$ cat config.mk
export PLATFORM = asap7
export DESIGN_NAME = mem_arbiter_flat
export DESIGN_NICKNAME = d
export VERILOG_FILES = /design/src/rtl/mem_arb_pkg.sv /design/src/rtl/mem_arbiter_if.sv /design/src/rtl/arb_prio2.sv /design/src/rtl/mem_arbiter.sv /design/src/flat_wrapper.sv
export SDC_FILE = /design/constraint.sdc
export NUM_CORES = 1
export LEC_CHECK = 0
export ABC_CLOCK_PERIOD_IN_PS = 380
export BUFFER_PORTS_ARGS = -buffer_cell BUFx4_ASAP7_75t_R
export CORE_UTILIZATION = 39
export CORNER = BC
export DETAILED_ROUTE_END_ITERATION = 10
export PLACE_DENSITY_LB_ADDON = 0.1
export SLEW_MARGIN = 30
export SYNTH_ARGS = -nofsm -noshare
export SYNTH_HDL_FRONTEND = slang
export SYNTH_SLANG_ARGS = --single-unit
$ cat constraint.sdc
# times in ps, capacitances in fF
create_clock -name clock -period 380 [get_ports clock]
set_clock_uncertainty 10 [all_clocks]
set_input_delay 19 -clock clock [delete_from_list [all_inputs] [get_ports clock]]
set_output_delay 19 -clock clock [all_outputs]
set_load 0.5 [all_outputs]
$ cat src/rtl/mem_arb_pkg.sv
// Shared state encoding and master indices for the two-master RAM arbiter.
// No logic: types and constants only.
package mem_arb_pkg;

  typedef enum logic [1:0] {
    ARB_IDLE = 2'd0,
    ARB_OWN0 = 2'd1,
    ARB_OWN1 = 2'd2
  } arb_state_e;

  localparam logic M_CPU = 1'b0;
  localparam logic M_LDR = 1'b1;

endpackage

$ cat src/rtl/mem_arbiter_if.sv
// Master-side request/grant/read-return signals plus the RAM-side port of the arbiter.
// master = masters + RAM model view, slave = arbiter view.
interface mem_arbiter_if #(
  parameter int XLEN   = 32,
  parameter int ADDR_W = 10
);
  logic              m0_req,    m1_req;
  logic              m0_lock,   m1_lock;
  logic              m0_we,     m1_we;
  logic [ADDR_W-1:0] m0_addr,   m1_addr;
  logic [XLEN-1:0]   m0_wdata,  m1_wdata;
  logic              m0_gnt,    m1_gnt;
  logic              m0_rvalid, m1_rvalid;
  logic [XLEN-1:0]   m0_rdata,  m1_rdata;
  logic              s_cs;
  logic              s_we;
  logic [ADDR_W-1:0] s_addr;
  logic [XLEN-1:0]   s_wdata;
  logic [XLEN-1:0]   s_rdata;

  modport master (
    output m0_req, m1_req, m0_lock, m1_lock, m0_we, m1_we,
           m0_addr, m1_addr, m0_wdata, m1_wdata, s_rdata,
    input  m0_gnt, m1_gnt, m0_rvalid, m1_rvalid, m0_rdata, m1_rdata,
           s_cs, s_we, s_addr, s_wdata
  );

  modport slave (
    input  m0_req, m1_req, m0_lock, m1_lock, m0_we, m1_we,
           m0_addr, m1_addr, m0_wdata, m1_wdata, s_rdata,
    output m0_gnt, m1_gnt, m0_rvalid, m1_rvalid, m0_rdata, m1_rdata,
           s_cs, s_we, s_addr, s_wdata
  );
endinterface

$ cat src/rtl/arb_prio2.sv
// Combinational 2-way pick, one-hot result; MEM_ARB_ROUND_ROBIN_EN selects round-robin
// tie-break against `last`, otherwise master 0 always wins ties. Zero latency.
module arb_prio2
  import mem_arb_pkg::*;
(
  input  logic [1:0] req,
  input  logic       last,
  output logic [1:0] win
);

`ifdef MEM_ARB_ROUND_ROBIN_EN
  always_comb begin
    win = req;
    if (req == 2'b11) begin
      win = (last == M_LDR) ? 2'b01 : 2'b10;
    end
  end
`else
  logic unused_last;
  assign unused_last = last;

  always_comb begin
    win = 2'b00;
    if (req[M_CPU]) begin
      win[M_CPU] = 1'b1;
    end else if (req[M_LDR]) begin
      win[M_LDR] = 1'b1;
    end
  end
`endif

endmodule

$ cat src/rtl/mem_arbiter.sv
// Two-master arbiter onto a 1-cycle-read RAM: 0-cycle grant, rvalid 1 cycle after a read,
// locked bursts capped at MAX_BURST when the other master waits; MEM_ARB_ROUND_ROBIN_EN = RR ties.
module mem_arbiter
  import mem_arb_pkg::*;
#(
  parameter int XLEN      = 32,
  parameter int ADDR_W    = 10,
  parameter int MAX_BURST = 8
) (
  input  logic         clock,
  input  logic         reset,
  mem_arbiter_if.slave bus
);

  localparam int              CNT_W   = $clog2(MAX_BURST + 1);
  localparam logic [CNT_W-1:0] CNT_MAX = CNT_W'(MAX_BURST);

  arb_state_e       state_q, state_d;
  logic [CNT_W-1:0] cnt_q, cnt_d, cnt_inc;
  logic             rd_pend_q, rd_pend_d;
  logic             rd_owner_q, rd_owner_d;
  logic             yield_q, yield_d;
  logic             yield_to_q, yield_to_d;
  logic [1:0]       req, pick, gnt;
  logic             own, own_lock;

  assign req = {bus.m1_req, bus.m0_req};

`ifdef MEM_ARB_ROUND_ROBIN_EN
  logic last_q, last_d;
  assign last_d = (|gnt) ? gnt[M_LDR] : last_q;

  always_ff @(posedge clock or negedge reset) begin
    if (!reset) last_q <= M_LDR;
    else        last_q <= last_d;
  end

  arb_prio2 u_prio (.req(req), .last(last_q), .win(pick));
`else
  arb_prio2 u_prio (.req(req), .last(M_LDR), .win(pick));
`endif

  always_comb begin
    state_d    = state_q;
    cnt_d      = cnt_q;
    yield_d    = 1'b0;
    yield_to_d = yield_to_q;
    gnt        = 2'b00;
    own        = (state_q == ARB_OWN1) ? M_LDR : M_CPU;
    own_lock   = own ? bus.m1_lock : bus.m0_lock;
    cnt_inc    = (cnt_q == CNT_MAX) ? CNT_MAX : cnt_q + 1'b1;
    unique case (state_q)
      ARB_IDLE: begin
        cnt_d = '0;
        // A capped burst hands the very next slot to the master it held off.
        if (yield_q && req[yield_to_q]) gnt = yield_to_q ? 2'b10 : 2'b01;
        else                            gnt = pick;
        if (gnt[M_LDR] && bus.m1_lock) begin
          state_d = ARB_OWN1;
          cnt_d   = CNT_W'(1);
        end else if (gnt[M_CPU] && bus.m0_lock) begin
          state_d = ARB_OWN0;
          cnt_d   = CNT_W'(1);
        end
      end
      ARB_OWN0, ARB_OWN1: begin
        if (req[own]) begin
          gnt      = own ? 2'b10 : 2'b01;
          cnt_d    = cnt_inc;
          if (!own_lock) begin
            state_d = ARB_IDLE;
            cnt_d   = '0;
          end else if (cnt_inc == CNT_MAX && req[~own]) begin
            state_d    = ARB_IDLE;
            cnt_d      = '0;
            yield_d    = 1'b1;
            yield_to_d = ~own;
          end
        end else begin
          state_d = ARB_IDLE;
          cnt_d   = '0;
        end
      end
      default: state_d = ARB_IDLE;
    endcase
    // Nothing reaches the RAM while reset is held, even if masters keep requesting.
    if (!reset) gnt = 2'b00;
  end

  assign bus.m0_gnt  = gnt[M_CPU];
  assign bus.m1_gnt  = gnt[M_LDR];
  assign bus.s_cs    = |gnt;
  assign bus.s_we    = bus.s_cs & (gnt[M_LDR] ? bus.m1_we : bus.m0_we);
  assign bus.s_addr  = gnt[M_LDR] ? bus.m1_addr  : bus.m0_addr;
  assign bus.s_wdata = gnt[M_LDR] ? bus.m1_wdata : bus.m0_wdata;

  assign rd_pend_d  = bus.s_cs & ~bus.s_we;
  assign rd_owner_d = bus.s_cs ? gnt[M_LDR] : rd_owner_q;

  always_ff @(posedge clock or negedge reset) begin
    if (!reset) begin
      state_q    <= ARB_IDLE;
      cnt_q      <= '0;
      rd_pend_q  <= 1'b0;
      rd_owner_q <= M_CPU;
      yield_q    <= 1'b0;
      yield_to_q <= M_CPU;
    end else begin
      state_q    <= state_d;
      cnt_q      <= cnt_d;
      rd_pend_q  <= rd_pend_d;
      rd_owner_q <= rd_owner_d;
      yield_q    <= yield_d;
      yield_to_q <= yield_to_d;
    end
  end

  assign bus.m0_rvalid = rd_pend_q & (rd_owner_q == M_CPU);
  assign bus.m1_rvalid = rd_pend_q & (rd_owner_q == M_LDR);
  assign bus.m0_rdata  = bus.m0_rvalid ? bus.s_rdata : '0;
  assign bus.m1_rdata  = bus.m1_rvalid ? bus.s_rdata : '0;

endmodule

$ cat src/flat_wrapper.sv
// flat-port wrapper written by rule: the top's interface ports become plain ports
module mem_arbiter_flat import mem_arb_pkg::*;
#(
  parameter int XLEN      = 32,
  parameter int ADDR_W    = 10,
  parameter int MAX_BURST = 8
)
  (clock, reset, bus_m0_req, bus_m1_req, bus_m0_lock, bus_m1_lock, bus_m0_we, bus_m1_we, bus_m0_addr, bus_m1_addr, bus_m0_wdata, bus_m1_wdata, bus_s_rdata, bus_m0_gnt, bus_m1_gnt, bus_m0_rvalid, bus_m1_rvalid, bus_m0_rdata, bus_m1_rdata, bus_s_cs, bus_s_we, bus_s_addr, bus_s_wdata);
  mem_arbiter_if #(.XLEN(XLEN), .ADDR_W(ADDR_W)) bus_i ();
  input  logic clock;
  input  logic reset;
  input wire logic [$bits(bus_i.m0_req)-1:0] bus_m0_req;
  input wire logic [$bits(bus_i.m1_req)-1:0] bus_m1_req;
  input wire logic [$bits(bus_i.m0_lock)-1:0] bus_m0_lock;
  input wire logic [$bits(bus_i.m1_lock)-1:0] bus_m1_lock;
  input wire logic [$bits(bus_i.m0_we)-1:0] bus_m0_we;
  input wire logic [$bits(bus_i.m1_we)-1:0] bus_m1_we;
  input wire logic [$bits(bus_i.m0_addr)-1:0] bus_m0_addr;
  input wire logic [$bits(bus_i.m1_addr)-1:0] bus_m1_addr;
  input wire logic [$bits(bus_i.m0_wdata)-1:0] bus_m0_wdata;
  input wire logic [$bits(bus_i.m1_wdata)-1:0] bus_m1_wdata;
  input wire logic [$bits(bus_i.s_rdata)-1:0] bus_s_rdata;
  output wire logic [$bits(bus_i.m0_gnt)-1:0] bus_m0_gnt;
  output wire logic [$bits(bus_i.m1_gnt)-1:0] bus_m1_gnt;
  output wire logic [$bits(bus_i.m0_rvalid)-1:0] bus_m0_rvalid;
  output wire logic [$bits(bus_i.m1_rvalid)-1:0] bus_m1_rvalid;
  output wire logic [$bits(bus_i.m0_rdata)-1:0] bus_m0_rdata;
  output wire logic [$bits(bus_i.m1_rdata)-1:0] bus_m1_rdata;
  output wire logic [$bits(bus_i.s_cs)-1:0] bus_s_cs;
  output wire logic [$bits(bus_i.s_we)-1:0] bus_s_we;
  output wire logic [$bits(bus_i.s_addr)-1:0] bus_s_addr;
  output wire logic [$bits(bus_i.s_wdata)-1:0] bus_s_wdata;
  assign bus_i.m0_req = bus_m0_req;
  assign bus_i.m1_req = bus_m1_req;
  assign bus_i.m0_lock = bus_m0_lock;
  assign bus_i.m1_lock = bus_m1_lock;
  assign bus_i.m0_we = bus_m0_we;
  assign bus_i.m1_we = bus_m1_we;
  assign bus_i.m0_addr = bus_m0_addr;
  assign bus_i.m1_addr = bus_m1_addr;
  assign bus_i.m0_wdata = bus_m0_wdata;
  assign bus_i.m1_wdata = bus_m1_wdata;
  assign bus_i.s_rdata = bus_s_rdata;
  assign bus_m0_gnt = bus_i.m0_gnt;
  assign bus_m1_gnt = bus_i.m1_gnt;
  assign bus_m0_rvalid = bus_i.m0_rvalid;
  assign bus_m1_rvalid = bus_i.m1_rvalid;
  assign bus_m0_rdata = bus_i.m0_rdata;
  assign bus_m1_rdata = bus_i.m1_rdata;
  assign bus_s_cs = bus_i.s_cs;
  assign bus_s_we = bus_i.s_we;
  assign bus_s_addr = bus_i.s_addr;
  assign bus_s_wdata = bus_i.s_wdata;
  mem_arbiter #(.XLEN(XLEN), .ADDR_W(ADDR_W), .MAX_BURST(MAX_BURST)) u_core (.clock(clock), .reset(reset), .bus(bus_i));
endmodule
==> impl_results.md, run 1 <==
* Outcome: finished clean
* DIE AREA at 100 um2
* Fin crit period at just under 300 ps
* Final RePlAce weighted congestion at approximately 0.63
* Req. time, crit path at 351 ps
* Inserted Diodes at 0
* Chip Height at 10.0 um
* Total Wirelength at between 1000 and 1500 um
* Die width at between 10 and 15 um
* Vias in the first global route at just over 3000
* Initial DRC count at a little over 80
* Clk slew on worst S/H paths at around 15 ps
* Design Power at 0.000220 W
* Starting Density at 0.402
* Period utilization at 0.780
* Final std cells w/o fill at around 530
* Average wire per standard cell at ~2.1 um
* CTS Buf Count at 3
* Critical path's top delay family: buffers and inverters
* Post-CTS Hold Buffers at 4
* H-Tree Depth at 1
* Type of the worst min-delay path: in -> async
* Io pins at ~240
* Via-per-instance ratio at about 6.1
* Slew margin rel. at 0.498
* Synth Cell Area at approximately 25 um2
* Root buf cell: BUFx2
* Pre-Repair DR Iteration Count at 4
* CTS Sinks at 10
* Worst vdd ir at ~1.5 mV
* Worst path cell trace: INVx5 > OR3x1 > AO21x1 > BUFx3 > AO21x2 > BUFx4
* Fin. Hold Viols at 0
* Setup violations, final at 0
* Postcts setup bufs at 0
* Area Growth Syn to Fin at 99.4%
* Netlist cell types at 27
* Post-CTS resize count at 0
* Crit-path max cell delay at 70 ps
* Largest net degree at the start of global routing at 46
* Port buffer count at ~240
* Mapped Cells at around 240
* GR Overflow Total at 0
* Crit path buf inv count at 3
* Tightest Pin Transition at roughly 160 ps
* Maximum root-to-sink buffer count at 2
* DR DRC count at 0
* Dpl cells at 525
* Final Slew Violations at 0
* CP max stage cell: DFFASRHQNx1
* Setup Crit Path Kind: reg -> out
* P_sw at ~0.000065 W
* Gate power share at 0.695
* Number of synthesized register bits at 10
* Register area share after synthesis at 0.152
* Max Fclk at ~3.4 GHz
* Setup TNS at 0 ps
* Post-DP HPWL at 996 um
* Setup crit start kind: register
* Internal Pwr Total at roughly 0.00016 W
* Place WS at around 120 ps
* PwrDens at 4410 mW/mm2
* Vias at around 3300
* Endpoint type of the worst setup path: primary output
* Cell Rows at 29
* Maxcap violations at 0
* CP Launch Point: u_core.state_q[0]$_DFFE_PN0P_
* Sequential power share at 0.139
* Share of post-route cells with drive strength above 1 at 0.773
* Final setup margin at 83.5 ps
* Clock latency on the worst-skew pair at ~30 ps
* Clk network pwr share at 0.166
* Synth Warn # at 1
* First-pass GRT wire length at about 1700 um
* CP max FO at between 40 and 50
* Core region area at 62.2 um2
* Antenna violation net count after detailed routing at 0
* CTS tree: built
* Leakage at about 36 nW
* Nets at ~600
* All-Layer GR Usage at 0.133
* R2r startpoint: u_core.state_q[0]$_DFFE_PN0P_
* WP data arrival at approximately 270 ps
* RSZ-0062 raised after global routing: no
* Syn Area/Cell at between 0.1 and 0.15 um2
* Switching share of power at 0.294
path summary, 6_finish.rpt:
path / endpoint / slack (ps) / cells past startpoint
max: bus_s_addr[7] / 84 / 6
min: u_core.cnt_q[2]$_DFFE_PN0P_ / 7 / 3
max reg2reg: u_core.rd_pend_q$_DFF_PN0_ / 144 / 6
min reg2reg: u_core.yield_to_q$_DFFE_PN0P_ / 42 / 2
max in group asynchronous: u_core.cnt_q[1]$_DFFE_PN0P_ / 342 / 3
min in group clock: u_core.rd_pend_q$_DFF_PN0_ / 12 / 4
power by group through the flow:
stage,Combinational [W],Sequential (W),Clock (W)
6_report,0.000153,0.0000306,0.0000364
5_1_grt,0.000158,0.0000308,0.0000387
4_1_cts,0.000153,0.0000306,0.0000368
3_5_place_dp,0.000152,0.0000313,0
3_3_place_gp,0.000151,0.0000312,0
2_1_floorplan,0.0000630,0.0000293,0
cell type report:
| type | count | area (um2) |
|---|---|---|
| timing repair buffer | 242 | 24.5 |
| tie | 10 | 0.437 |
| inverter | 14 | 0.773 |
| multi-input combinational | 196 | 18.2 |
| clock buffer | 4 | 0.394 |
| sequential | 10 | 3.79 |
| fill | 360 | 12.3 |
| tap | 58 | 1.69 |
cells in the final DEF (no fill, tap or decap), drive strengths merged, types with 2 or more instances in the layout:
| master | instances |
|---|---|
| OA211 | 2 |
| OAI22 | 3 |
| AND4 | 2 |
| BUF | 246 |
| OAI21 | 2 |
| TIEHI | 10 |
| AND2 | 77 |
| AO21 | 49 |
| DFFASRHQN | 10 |
| OA21 | 2 |
| OR3 | 7 |
| AOI21 | 2 |
| AND3 | 40 |
| NOR2 | 5 |
| INV | 14 |
cell usage after synthesis:
cell          n  area (um2)
INVx8         1       0.146
AND4x1        2       0.204
OAI21x1       2       0.233
OAI22x1       3       0.437
NAND2x1       1      0.0875
TIEHIx1       1      0.0437
BUFx2        15        1.09
AO21x2       37        3.78
OR3x1         6       0.525
INVx5         1       0.102
AO32x1        1       0.117
AO21x1       12        1.05
DFFASRHQNx1  10        3.79
BUFx12f       1       0.262
AOI21x1       2       0.233
AND3x1       40        3.50
AO22x1        1       0.131
OA21x2        2       0.204
BUFx6f        5       0.729
INVx1        12       0.525
AND2x2       77        6.74
OR3x2         1       0.102
OR4x1         1       0.102
OR2x2         1      0.0875
NOR2x1        5       0.437
BUFx3         1      0.0875
OA211x2       2       0.233
worst register-to-register path: stages, from the launching register on:
cell,delay [ps]
DFFASRHQNx1,70
INVx5,14
OR3x1,23
AO21x1,29
BUFx3,42
OAI22x1,19
BUFx2,17
metrics by stage:
step	hold slack, ps	utilization	instance area [um2]
after detailed placement	18.7	0.789	49.0
after CTS	0.488	0.800	49.7
after global routing	6.27	0.801	49.8
after global placement	18.7	0.789	49.0
final	6.83	0.801	49.8
after floorplan	-7.90	-	25.4
state kept, by name (all words and copies together) (netlist names):
| name | flops |
|---|---|
| u_core.cnt_q | 4 |
| u_core.state_q | 2 |
| u_core.rd_owner_q | 1 |
| u_core.rd_pend_q | 1 |
| u_core.yield_q | 1 |
| u_core.yield_to_q | 1 |
cell families (layout without fill, tap and decap cells):
kind of cell / Yosys count / count (layout) / share of synthesized area
simple gates: 134 / 134 / 0.472
compound gates: 62 / 62 / 0.257
flops: 10 / 10 / 0.152
buf+inv: 36 / 260 / 0.118
other cells: 1 / 10 / 0.00175
routing by layer:
metal	global-route usage	wire, um	part of all wire
M7	0	0	0
M2	0.250	328	0.29
M3	0.254	474	0.42
M6	0	0	0
M4	0.0776	191	0.17
M5	0.0733	137	0.12
(Power assumes the default switching activity.)
==> run 2: changes to the inputs <==
- ABC_CLOCK_PERIOD_IN_PS: 380 -> 270
- CORE_UTILIZATION: 39 -> 32
- clock period: 380 -> 270 ps (I/O delays scaled with it)
==> impl_results.md, run 2 (same netlist as run 1, synthesis figures left out) <==
* CTS Sinks at 10 (unchanged)
* Worst vdd ir at 2.09 mV (was 1.46 mV)
* Max reg flops at 4 (unchanged)
* Postcts setup bufs at 0 (unchanged)
* CTS tree: built (unchanged)
* Antenna violation net count after detailed routing at 0 (unchanged)
* Max Fclk at between 3 and 4 GHz
* PwrDens at 6160 mW/mm2 (was 4410 mW/mm2)
* Vias at 3247 (was 3273)
* Starting Density at 0.328 (was 0.402)
* Setup crit start kind: register (unchanged)
* WP depth at 7 (was 6)
* Most frequent CP cell: AO21x2
* WP data arrival at 228 ps (was 267 ps)
* Worst R2R Path Depth at 6 (unchanged)
* Clock latency on the worst-skew pair at 30 ps (was 29 ps)
* DR DRC count at 0 (unchanged)
* Via-per-instance ratio at 5.96 (was 6.13)
* Largest net degree at the start of global routing at 46 (unchanged)
* H-Tree Depth at 1 (unchanged)
* Leakage at 36.2 nW (was 35.6 nW)
* Average wire per standard cell at 2.08 um (was 2.12 um)
* Clk network pwr share at 0.165 (was 0.166)
* Biggest regs: u_core.cnt_q: 4 flops, u_core.state_q: 2 flops (unchanged)
* CP max stage cell: DFFASRHQNx1 (unchanged)
* Share of post-route cells with drive strength above 1 at 0.778 (was 0.773)
* Commonest non-fill, non-tap cells in the layout: BUFx4, AND2x2, AND3x1, AO21x2, INVx1 (was BUFx4, AND2x2, AND3x1, AO21x2)
* Finished Core Util at 0.664 (was 0.801)
* Req. time, crit path at 247 ps (was 351 ps)
* Final RePlAce weighted congestion at 0.571 (was 0.625)
* Maximum root-to-sink buffer count at 2 (unchanged)
* Fin crit period at 251 ps
* Outcome: finished clean (unchanged)
* Commonest non-fill, non-tap cell in the layout: BUFx4 (unchanged)
* Place WS at 36.2 ps (was 123 ps)
* CTS Buf Count at 3 (unchanged)
* Crit path buf inv count at 3 (unchanged)
* Slew margin rel. at 0.556 (was 0.498)
* Post-DP HPWL at 984 um (was 996 um)
* Maxcap violations at 0 (unchanged)
* Endpoint type of the worst setup path: primary output (unchanged)
* Internal Pwr Total at 0.000220 W (was 0.000155 W)
* Switching share of power at 0.293 (was 0.294)
* Clk slew on worst S/H paths at 15 ps (about the same)
* CP max FO at 45 (was 44)
* Crit-path max cell delay at 53 ps (was 70 ps)
* Initial DRC count at 69 (was 83)
* Gate power share at 0.701 (was 0.695)
* First-pass GRT wire length at 1730 um (was 1670 um)
* Type of the worst min-delay path: in -> async (unchanged)
* Design Power at 0.000311 W (was 0.000220 W)
* Port buffer count at 235 (unchanged)
* Cell Rows at 32 (was 29)
* Worst path cell trace: INVx5 > OR3x1 > AO21x2 > INVx8 > AND2x2 > AO21x2 > BUFx4 (was INVx5 > OR3x1 > AO21x1 > BUFx3 > AO21x2 > BUFx4)
* Fin. Hold Viols at 0 (unchanged)
* Setup TNS at 0 ps (unchanged)
* Total Wirelength at 1130 um (unchanged)
* All-Layer GR Usage at 0.115 (was 0.133)
* DIE AREA at 117 um2 (was 100 um2)
* Root buf cell: BUFx2 (unchanged)
* Tightest Pin Transition at 142 ps (was 161 ps)
* Die width at 10.8 um (was 10.0 um)
* Biggest register: u_core.cnt_q (unchanged)
* Vias in the first global route at 3088 (was 3029)
* Io pins at 236 (unchanged)
* Core region area at 76.0 um2 (was 62.2 um2)
* Setup violations, final at 0 (unchanged)
* Final Slew Violations at 0 (unchanged)
* P_sw at 0.0000911 W (was 0.0000645 W)
* Period utilization at 0.931
* Setup Crit Path Kind: reg -> out (unchanged)
* GR Overflow Total at 0 (unchanged)
* Final setup margin at 18.6 ps (was 83.5 ps)
* Inserted Diodes at 0 (unchanged)
* Chip Height at 10.8 um (was 10.0 um)
* Sequential power share at 0.134 (was 0.139)
* Area Growth Syn to Fin at 102% (was 99.4%)
* Pre-Repair DR Iteration Count at 3 (was 4)
* Nets at 606 (was 601)
* Critical path's top delay family: flip-flops (was buffers and inverters)
* RSZ-0062 raised after global routing: no (unchanged)
==> run 2: final cells by class <==
class / count / area (um2)
Clock buffer: 4 / 0.394
Timing Repair Buffer: 247 / 25.0
Sequential cell: 10 / 3.79
Fill cell: 477 / 25.6
Tie cell: 10 / 0.437
Tap cell: 64 / 1.87
Inverter: 14 / 0.773
Multi-Input combinational cell: 196 / 18.2
==> run 2: worst reg2reg max path, delay by kind of cell, from the launching register on <==
family / cells / stage delay [ps]
simple gates: 2 / 49
compound gates: 2 / 42
flops: 1 / 44
buf+inv: 2 / 38
==> run 2: stage by stage <==
| stage | hold WS (ps) | std cells | area, um2 |
|---|---|---|---|
| final | 2.11 | 545 | 50.5 |
| after CTS | 2.14 | 545 | 50.5 |
| after global routing | 2.71 | 545 | 50.5 |
| after detailed placement | 13.1 | 535 | 49.6 |
| after global placement | 13.1 | 535 | 49.6 |
| after floorplan | -13.4 | 252 | 25.4 |
==> run 2: power by group through the flow <==
stage / Sequential (W) / Clock (W) / Combinational [W]
5_1_grt: 0.0000417 / 0.0000534 / 0.000226
4_1_cts: 0.0000415 / 0.0000516 / 0.000219
2_1_floorplan: 0.0000413 / 0 / 0.0000887
3_3_place_gp: 0.0000424 / 0 / 0.000216
3_5_place_dp: 0.0000424 / 0 / 0.000217
6_report: 0.0000416 / 0.0000514 / 0.000218
==> run 2: final timing paths <==
| kind | start | endpoint | slack, ps |
|---|---|---|---|
| hold / removal | reset | u_core.cnt_q[2]$_DFFE_PN0P_ | 2 |
| hold reg to reg | u_core.yield_to_q$_DFFE_PN0P_ | u_core.yield_to_q$_DFFE_PN0P_ | 42 |
| max in group asynchronous | reset | u_core.yield_q$_DFF_PN0_ | 237 |
| setup reg to reg | u_core.state_q[1]$_DFFE_PN0P_ | u_core.cnt_q[3]$_DFFE_PN0P_ | 73 |
| setup / recovery | u_core.state_q[0]$_DFFE_PN0P_ | bus_s_wdata[3] | 19 |
| min in group clock | bus_m0_we | u_core.rd_pend_q$_DFF_PN0_ | 8 |
==> run 2: per-layer routing <==
| layer | track usage | vias up | routed length (um) |
|---|---|---|---|
| M1 | - | 1280 | - |
| M2 | 0.223 | 1523 | 370 |
| M3 | 0.215 | 301 | 478 |
| M4 | 0.0652 | 141 | 157 |
| M5 | 0.0653 | 2 | 123 |
| M6 | 0 | 0 | 0 |
| M7 | 0 | - | 0 |
==> run 2: repair_timing <==
item | in CTS | in global routing
endpoints found under the setup margin | 0 | 42
resized for setup | 0 | 1
hold buffers | 6 | 0
hold endpoints to repair | 11 | 0
